$ cat src/rtl/alarm_ctrl.sv
// Arm/disarm sequencer for the comb1 alarm-trigger logic: exit delay, entry delay,
// timed siren and alarm memory, with every output registered alongside the state.
module alarm_ctrl #(
  parameter int EXIT_CYCLES  = 8,
  parameter int ENTRY_CYCLES = 6,
  parameter int ALARM_CYCLES = 16,
  parameter int CNT_W        = 8
) (
  input  logic       clk,
  input  logic       rst_n,
  input  logic       arm,
  input  logic       disarm,
  input  logic       door,
  input  logic       trip,
  output logic       armed,
  output logic       siren,
  output logic       chime,
  output logic       alarm_mem,
  output logic [2:0] status
);

  typedef enum logic [2:0] {
    S_DISARMED = 3'd0,
    S_EXIT     = 3'd1,
    S_ARMED    = 3'd2,
    S_ENTRY    = 3'd3,
    S_ALARM    = 3'd4
  } state_t;

  localparam logic [CNT_W-1:0] EXIT_LD  = CNT_W'(EXIT_CYCLES - 1);
  localparam logic [CNT_W-1:0] ENTRY_LD = CNT_W'(ENTRY_CYCLES - 1);
  localparam logic [CNT_W-1:0] ALARM_LD = CNT_W'(ALARM_CYCLES - 1);
  localparam logic [CNT_W-1:0] CNT_ONE  = CNT_W'(1);

  state_t           r_state;
  state_t           w_state_nx;
  logic [CNT_W-1:0] r_cnt;
  logic [CNT_W-1:0] w_cnt_nx;
  logic             r_armed;
  logic             r_siren;
  logic             r_chime;
  logic             r_mem;
  logic             w_mem_nx;
  logic             w_cnt_zero;

  assign w_cnt_zero = (r_cnt == '0);

  // Priority within each state: disarm > trip > door > counter expiry.
  always_comb begin
    w_state_nx = r_state;
    w_cnt_nx   = r_cnt;
    w_mem_nx   = r_mem;
    case (r_state)
      S_DISARMED: begin
        if (arm && !disarm) begin
          w_state_nx = S_EXIT;
          w_cnt_nx   = EXIT_LD;
        end
      end
      S_EXIT: begin
        if (disarm) begin
          w_state_nx = S_DISARMED;
        end else if (w_cnt_zero) begin
          w_state_nx = S_ARMED;
        end else begin
          w_cnt_nx = r_cnt - CNT_ONE;
        end
      end
      S_ARMED: begin
        if (disarm) begin
          w_state_nx = S_DISARMED;
        end else if (trip) begin
          w_state_nx = S_ALARM;
          w_cnt_nx   = ALARM_LD;
          w_mem_nx   = 1'b1;
        end else if (door) begin
          w_state_nx = S_ENTRY;
          w_cnt_nx   = ENTRY_LD;
        end
      end
      S_ENTRY: begin
        if (disarm) begin
          w_state_nx = S_DISARMED;
        end else if (trip || w_cnt_zero) begin
          w_state_nx = S_ALARM;
          w_cnt_nx   = ALARM_LD;
          w_mem_nx   = 1'b1;
        end else begin
          w_cnt_nx = r_cnt - CNT_ONE;
        end
      end
      S_ALARM: begin
        if (disarm) begin
          w_state_nx = S_DISARMED;
        end else if (w_cnt_zero) begin
          w_state_nx = S_ARMED;
        end else begin
          w_cnt_nx = r_cnt - CNT_ONE;
        end
      end
      default: begin
        w_state_nx = S_DISARMED;
      end
    endcase
    if (disarm) begin
      w_mem_nx = 1'b0;
    end
  end

  // Outputs decode the next state so they change on the same edge as r_state.
  always_ff @(posedge clk) begin
    if (!rst_n) begin
      r_state <= S_DISARMED;
      r_cnt   <= '0;
      r_armed <= 1'b0;
      r_siren <= 1'b0;
      r_chime <= 1'b0;
      r_mem   <= 1'b0;
    end else begin
      r_state <= w_state_nx;
      r_cnt   <= w_cnt_nx;
      r_armed <= (w_state_nx == S_ARMED) || (w_state_nx == S_ENTRY) ||
                 (w_state_nx == S_ALARM);
      r_siren <= (w_state_nx == S_ALARM);
      r_chime <= (w_state_nx == S_ENTRY);
      r_mem   <= w_mem_nx;
    end
  end

  assign armed     = r_armed;
  assign siren     = r_siren;
  assign chime     = r_chime;
  assign alarm_mem = r_mem;
  assign status    = r_state;

endmodule
$ cat config.mk
export PLATFORM = ihp-sg13g2
export DESIGN_NAME = alarm_ctrl
export DESIGN_NICKNAME = d
export VERILOG_FILES = /design/src/rtl/alarm_ctrl.sv
export SDC_FILE = /design/constraint.sdc
export NUM_CORES = 1
export LEC_CHECK = 0
export ABC_AREA = 1
export BUFFER_PORTS_ARGS = -buffer_cell sg13g2_buf_4
export CORE_AREA = 17 17 80 83
export DETAILED_ROUTE_END_ITERATION = 12
export DIE_AREA = 0 0 97 100
export SLEW_MARGIN = 20
export SYNTH_ARGS = -nofsm -noshare
export SYNTH_HDL_FRONTEND = slang
export SYNTH_SLANG_ARGS = --single-unit
export TNS_END_PERCENT = 30
$ cat constraint.sdc
create_clock -name clk -period 1.8 [get_ports clk]
set_input_delay 0.09 -clock clk [delete_from_list [all_inputs] [get_ports clk]]
set_output_delay 0.09 -clock clk [all_outputs]
set_load 0.1 [all_outputs]
==> flow_summary_export.csv, run 1 <==
group,metric,value,unit
floorplanning,die-area,9700,sq um
cells_and_area,finalNetCount,159,
sta,finalClockSkew,0.1596,ps
power,power.density,339.1,nW/um^2
worst_setup_path,critical_path_class,"reg2reg",
cells_and_area,drive_gt1_frac,0.1258,
min_path,hold_class,"in2reg",
placed_design,post_dp_cell_area,1831,sq um
logic_synthesis,netlist_area,1602,sq um
clocking,cts_buffers,3,
logic_synthesis,synth_warnings,1,
floorplanning,core-area,3774,sq um
clocking,holdBufCountCts,0,
global_routing,grt_antenna_before_repair,0,
worst_setup_path,cp_max_fo,6,
cells_and_area,nFillCells,241,
placed_design,dp_cells,148,
floorplanning,start_util,0.4245,
sta,drv_fanout,0,
logic_synthesis,ys_ff_latch,14,
detailed_routing,postRouteAntennaNets,0,
sta,finalSetupTns,0,ps
sta,finalHoldViolations,0,
global_routing,grt_max_degree,9,
logic_synthesis,synthCells,124,
detailed_routing,first_pass_iters,4,
cells_and_area,final_cell_mix,"nand2_1 (26), inv_1 (19), nor2_1 (15)",
clocking,h-tree-depth,1,
global_routing,grt_usage,0.04290,
detailed_routing,vias,780,
global_routing,grt_overflow,0,
sta,max_freq,0.6491,GHz
detailed_routing,wirelength,2.638,mm
power,p_int,504.4,uW
detailed_routing,via_per_inst,5.166,
power,ir_worst_vdd,0.004307,V
worst_setup_path,required,1860,ps
sta,rsz0062_at_grt,"no",
clocking,cts-resized-gates,0,
worst_setup_path,critPathSlowestCell,"dfrbpq_1",
sta,slew_headroom,0.9228,
sta,setup_slack,259.5,ps
worst_setup_path,cp-end-kind,"flop",
placed_design,portBuffers,12,
clocking,root_buffer,"buf_2",
floorplanning,die_width,97,microns
worst_setup_path,slowest_delay,230,ps
floorplanning,taps,0,
power,pwr-share-seq,0.702,
floorplanning,num_rows,16,
cells_and_area,final_cell_area,1858,sq um
detailed_routing,first_iter_violations,56,
power,power_leakage,0.1250,uW
sta,worst_slew_pin_slew,193.6,ps
clocking,cts.sinks,14,
floorplanning,pin_count,13,
worst_setup_path,crit_arrival,1600,ps
sta,drv_slew,0,
worst_setup_path,critical-path-top-delay-family,"simple AND/OR/NAND/NOR gates",
logic_synthesis,synthDistinctLibCells,21,
floorplanning,die_h,100,microns
cells_and_area,areaGrowthSynthToFinish,15.97,%
clocking,tritoncts,"built",
global_routing,grt_pass1_wl,4.514,mm
power,switching_share,0.1991,
logic_synthesis,yosysTopAreaCellShare,0.4281,
sta,setup_viol,0,
logic_synthesis,postSynthAreaPerCell,12.92,sq um
clocking,post-cts-setup-buffers,0,
status,status,"complete, no violations",
placed_design,place.gp.congestion,0.4788,
job,maxCapViolCount,0,
sta,period_minus_slack,1541,ps
logic_synthesis,yosysSeqAreaShare,0.4281,
logic_synthesis,synth_top_area_cell,"dfrbpq_1",
placed_design,pre_cts_slack,312.5,ps
detailed_routing,drcViolationCount,0,
sta,final.period_utilization,0.8558,
power,p_clk_frac,0.151,
detailed_routing,drt-wirelength-per-cell,17.47,microns
clocking,cts_buffer_depth,2,
logic_synthesis,netlist_top_cells_area,"dfrbpq_1 (43%), nand2_1 (12%), nor2_1 (6.8%)",
worst_setup_path,worst-path-buf-inv,1,
cells_and_area,antenna_cells,0,
worst_setup_path,start_kind,"flop",
clocking,path_clk_slew,80,ps
placed_design,dp_hpwl,2.163,mm
power,p_switching,125.4,uW
cells_and_area,final_common_cell,"nand2_1",
clocking,clk_latency,170,ps
power,finalPower,630.0,uW
cells_and_area,finalNonFillerCells,151,
power,p_comb_frac,0.147,
worst_setup_path,path_cells,"nor2_2 -> nand3_1 -> nor3_2 -> nand3_1 -> a21oi_1 -> nor2b_1 -> buf_1 -> nand2_1 -> nand2_1 -> nor2b_1",
global_routing,grt_pass1_vias,784,
logic make-up after synthesis:
kind of cell | synth area share
AOI/OAI and AO/OA | 0.08150
xor gates and xnor gates | 0.01812
buffers and inverters | 0.1099
DFF | 0.4281
other | 0.004530
and+or+nand+nor | 0.3579
final cells by class:
| cell class | count | area [sq um] | share of cell area |
|---|---|---|---|
| multi-input combinational | 86 | 733.0 | 0.3945 |
| sequential | 14 | 685.8 | 0.3691 |
| timing repair buffer | 14 | 188.7 | 0.1016 |
| inverter | 20 | 121.6 | 0.06543 |
| tie | 14 | 101.6 | 0.05469 |
| clock buffer | 3 | 27.22 | 0.01465 |
Yosys cell counts:
master    instances
nand2_1          26
inv_1            19
nor2_1           15
dfrbpq_1         14
nand3_1           9
o21ai_1           8
nor2b_1           6
a21oi_1           4
nand2b_1          4
nor3_1            4
a22oi_1           2
and2_1            2
buf_8             2
xnor2_1           2
buf_1             1
inv_8             1
nand2_2           1
nor2_2            1
nor3_2            1
nor4_1            1
tiehi             1
sequential cells by signal, indices dropped and copies added, names as in the netlist:
signal / flops
siren: 1
status: 2
chime: 1
r_cnt: 8
alarm_mem: 1
armed: 1
tightest hold or removal path, delay by kind of cell:
kind	cells	cell delay [ps]
buf+inv	2	100
simple gates	2	100
metal layers:
metal   vias up  global-route usage  routed length, microns
Metal5        -                   0                       0
Metal3       14             0.06419                    1129
Metal1      437                   -                       -
Metal2      329              0.1151                    1442
Metal4        0                   0                      66
final timing paths:
check | end | from | slack [ps] | cells after the start
max | r_cnt[7]$_SDFFE_PN0P_ | r_cnt[0]$_SDFFE_PN0P_ | 260 | 10
min | siren$_SDFF_PN0_ | disarm | 140 | 4
max reg2reg | r_cnt[7]$_SDFFE_PN0P_ | r_cnt[0]$_SDFFE_PN0P_ | 260 | 10
min reg2reg | r_cnt[7]$_SDFFE_PN0P_ | r_cnt[7]$_SDFFE_PN0P_ | 300 | 2
stage by stage:
| step | hold WS (ps) | util |
|---|---|---|
| 6_report | 140.5 | 0.4923 |
| 5_1_grt | 139.1 | 0.4923 |
| 4_1_cts | 128.1 | 0.4923 |
| 3_5_place_dp | 285.6 | 0.4851 |
| 3_3_place_gp | 285.8 | 0.4851 |
| 2_1_floorplan | 228.6 | - |
power by group through the flow:
stage | Combinational (uW) | Clock (uW) | Sequential (uW)
2_1_floorplan | 70.5 | 0 | 455
3_3_place_gp | 90.4 | 0 | 451
3_5_place_dp | 90.9 | 0 | 452
4_1_cts | 91.3 | 104 | 441
5_1_grt | 106 | 114 | 441
6_report | 92.5 | 95.1 | 442
(Power assumes the default switching activity.)
==> inputs of run 2 (changes only) <==
Settings changed: ABC_AREA 1 to default, RECOVER_POWER from default to 100.
==> run 2 against run 1 <==
Compared with the run above:
- register-to-register slack better by 190 ps
- area after synthesis is 7.8% higher
- clock power is 6% higher
==> flow_summary_export.csv, run 2 <==
group,metric,value,unit
status,status,"complete, no violations",
sta,slew_headroom,0.8313,
sta,finalHoldViolations,0,
floorplanning,die_width,97,microns
job,maxCapViolCount,0,
sta,hold_ws,124.1,ps
sta,drv_slew,0,
logic_synthesis,yosys.cell_count.top_type,"a21oi_1",
logic_synthesis,synthCells,122,
logic_synthesis,postSynthAreaPerCell,14.16,sq um
worst_setup_path,start_kind,"flop",
worst_setup_path,critical_path_class,"reg2reg",
logic_synthesis,yosysTopAreaCellShare,0.3971,
sta,worst_slew_pin_slew,423.1,ps
clocking,holdBufCountCts,0,
cells_and_area,largest_reg_flops,8,
logic_synthesis,netlist_area,1727,sq um
sta,final.period_utilization,0.7501,
sta,drv_fanout,0,
worst_setup_path,crit_arrival,1400,ps
global_routing,grt_max_degree,9,
worst_setup_path,cp_max_fo,8,
clocking,post-cts-setup-buffers,0,
sta,max_freq,0.7407,GHz
detailed_routing,first_pass_iters,4,
logic_synthesis,yosysSeqAreaShare,0.3971,
logic_synthesis,synth_common_cells,"a21oi_1 (15), dfrbpq_1 (14), o21ai_1 (11)",
clocking,cts.sinks,14,
detailed_routing,drcViolationCount,0,
sta,rsz0062_at_grt,"no",
logic_synthesis,synthDistinctLibCells,31,
clocking,h-tree-depth,1,
clocking,cts-resized-gates,0,
clocking,clk_latency,190,ps
cells_and_area,drive_gt1_frac,0.1007,
cells_and_area,areaGrowthSynthToFinish,11.97,%
cells_and_area,largest-register,"r_cnt",
detailed_routing,vias,916,
sta,finalSetupTns,0,ps
detailed_routing,wirelength,2.996,mm
cells_and_area,finalNetCount,157,
floorplanning,taps,0,
floorplanning,die-area,9700,sq um
global_routing,grt_antenna_before_repair,0,
placed_design,place.gp.congestion,0.4650,
min_path,hold_class,"in2reg",
logic_synthesis,netlist_top_cells_area,"dfrbpq_1 (40%), a21oi_1 (7.9%), o21ai_1 (5.8%)",
worst_setup_path,required,1850,ps
global_routing,grt_pass1_wl,5.184,mm
logic_synthesis,synth_warnings,1,
clocking,cts_buffers,3,
clocking,path_clk_slew,90,ps
power,ir_worst_vdd,0.002253,V
placed_design,dp_hpwl,2.352,mm
power,power.density,334.0,nW/um^2
placed_design,portBuffers,12,
sta,setup_viol,0,
cells_and_area,antenna_cells,0,
sta,period_minus_slack,1350,ps
power,power_leakage,0.1202,uW
clocking,tritoncts,"built",
logic_synthesis,ys_ff_latch,14,
sta,finalClockSkew,16.30,ps
detailed_routing,via_per_inst,6.148,
floorplanning,num_rows,16,
logic_synthesis,synthFlopType,"dfrbpq_1",
global_routing,grt_overflow,0,
clocking,root_buffer,"buf_2",
floorplanning,core-area,3774,sq um
global_routing,grt_pass1_vias,876,
cells_and_area,final_cell_mix,"a21oi_1 (15), dfrbpq_1 (14), tiehi (14)",
floorplanning,die_h,100,microns
cells_and_area,utilization,0.5125,
floorplanning,start_util,0.4577,
logic_synthesis,synth_top_area_cell,"dfrbpq_1",
cells_and_area,final_common_cell,"a21oi_1",
clocking,cts_buffer_depth,2,
detailed_routing,first_iter_violations,64,
detailed_routing,postRouteAntennaNets,0,
detailed_routing,drt-wirelength-per-cell,20.11,microns
floorplanning,pin_count,13,
worst_setup_path,cp-end-kind,"flop",
global_routing,grt_usage,0.04858,
[run 2: through the flow]
step,total power (uW),cell area (sq um),cells,setup slack (ps)
4_1_cts,651.3,1990,149,513.7
6_report,645.9,1934,149,449.9
5_1_grt,676.4,1934,149,315.0
3_5_place_dp,556.7,1963,146,541.7
3_3_place_gp,557.5,1963,146,522.8
2_1_floorplan,530.0,1822,135,398.2
[run 2: final cells by class]
class / count / area (sq um)
Fill cell: 231 / 1840
Multi-Input combinational cell: 93 / 916.3
Sequential cell: 14 / 685.8
Timing Repair Buffer: 17 / 159.7
Tie cell: 14 / 101.6
Inverter: 8 / 43.55
Clock buffer: 3 / 27.22
[run 2: path summary, 6_finish.rpt]
| kind | start | endpoint | slack, ps | cells past startpoint |
|---|---|---|---|---|
| worst min register to register | r_cnt[7]$_SDFFE_PN0P_ | r_cnt[7]$_SDFFE_PN0P_ | 300 | 2 |
| worst min-delay path | rst_n | status[1]$_SDFF_PN0_ | 120 | 3 |
| worst max register to register | r_cnt[0]$_SDFFE_PN0P_ | r_cnt[0]$_SDFFE_PN0P_ | 450 | 5 |
| worst max-delay path | r_cnt[0]$_SDFFE_PN0P_ | r_cnt[0]$_SDFFE_PN0P_ | 450 | 5 |
[run 2: metal layers]
layer | vias up | global-route usage | wire [microns]
Metal1 | 480 | - | -
Metal2 | 414 | 0.1236 | 1509
Metal3 | 22 | 0.07748 | 1400
Metal4 | 0 | 0 | 86
Metal5 | - | 0 | 0
[run 2: power breakdown]
group	internal, uW	total (uW)	switching [uW]
sequential	429	438	8.45
clock	33.8	101	66.6
combinational	41.2	108	66.5
total	504	646	142
[run 2: cell families (layout without fill, tap and decap cells)]
kind of cell              Yosys count  count (layout)  share of synthesized area
muxes                               1               1                    0.01050
AOI/OAI and AO/OA                  32              32                     0.1806
other                               1              14                   0.004202
xor gates and xnor gates            1               1                   0.008404
DFF                                14              14                     0.3971
buffers and inverters              14              28                    0.06513
and+or+nand+nor                    59              59                     0.3340
[run 2: critical path, stage by stage (launching register included)]
cell      delay, ps
dfrbpq_1        250
nor4_2          310
a21oi_1         160
nand2b_1        250
and4_2          180
nor3_1           80
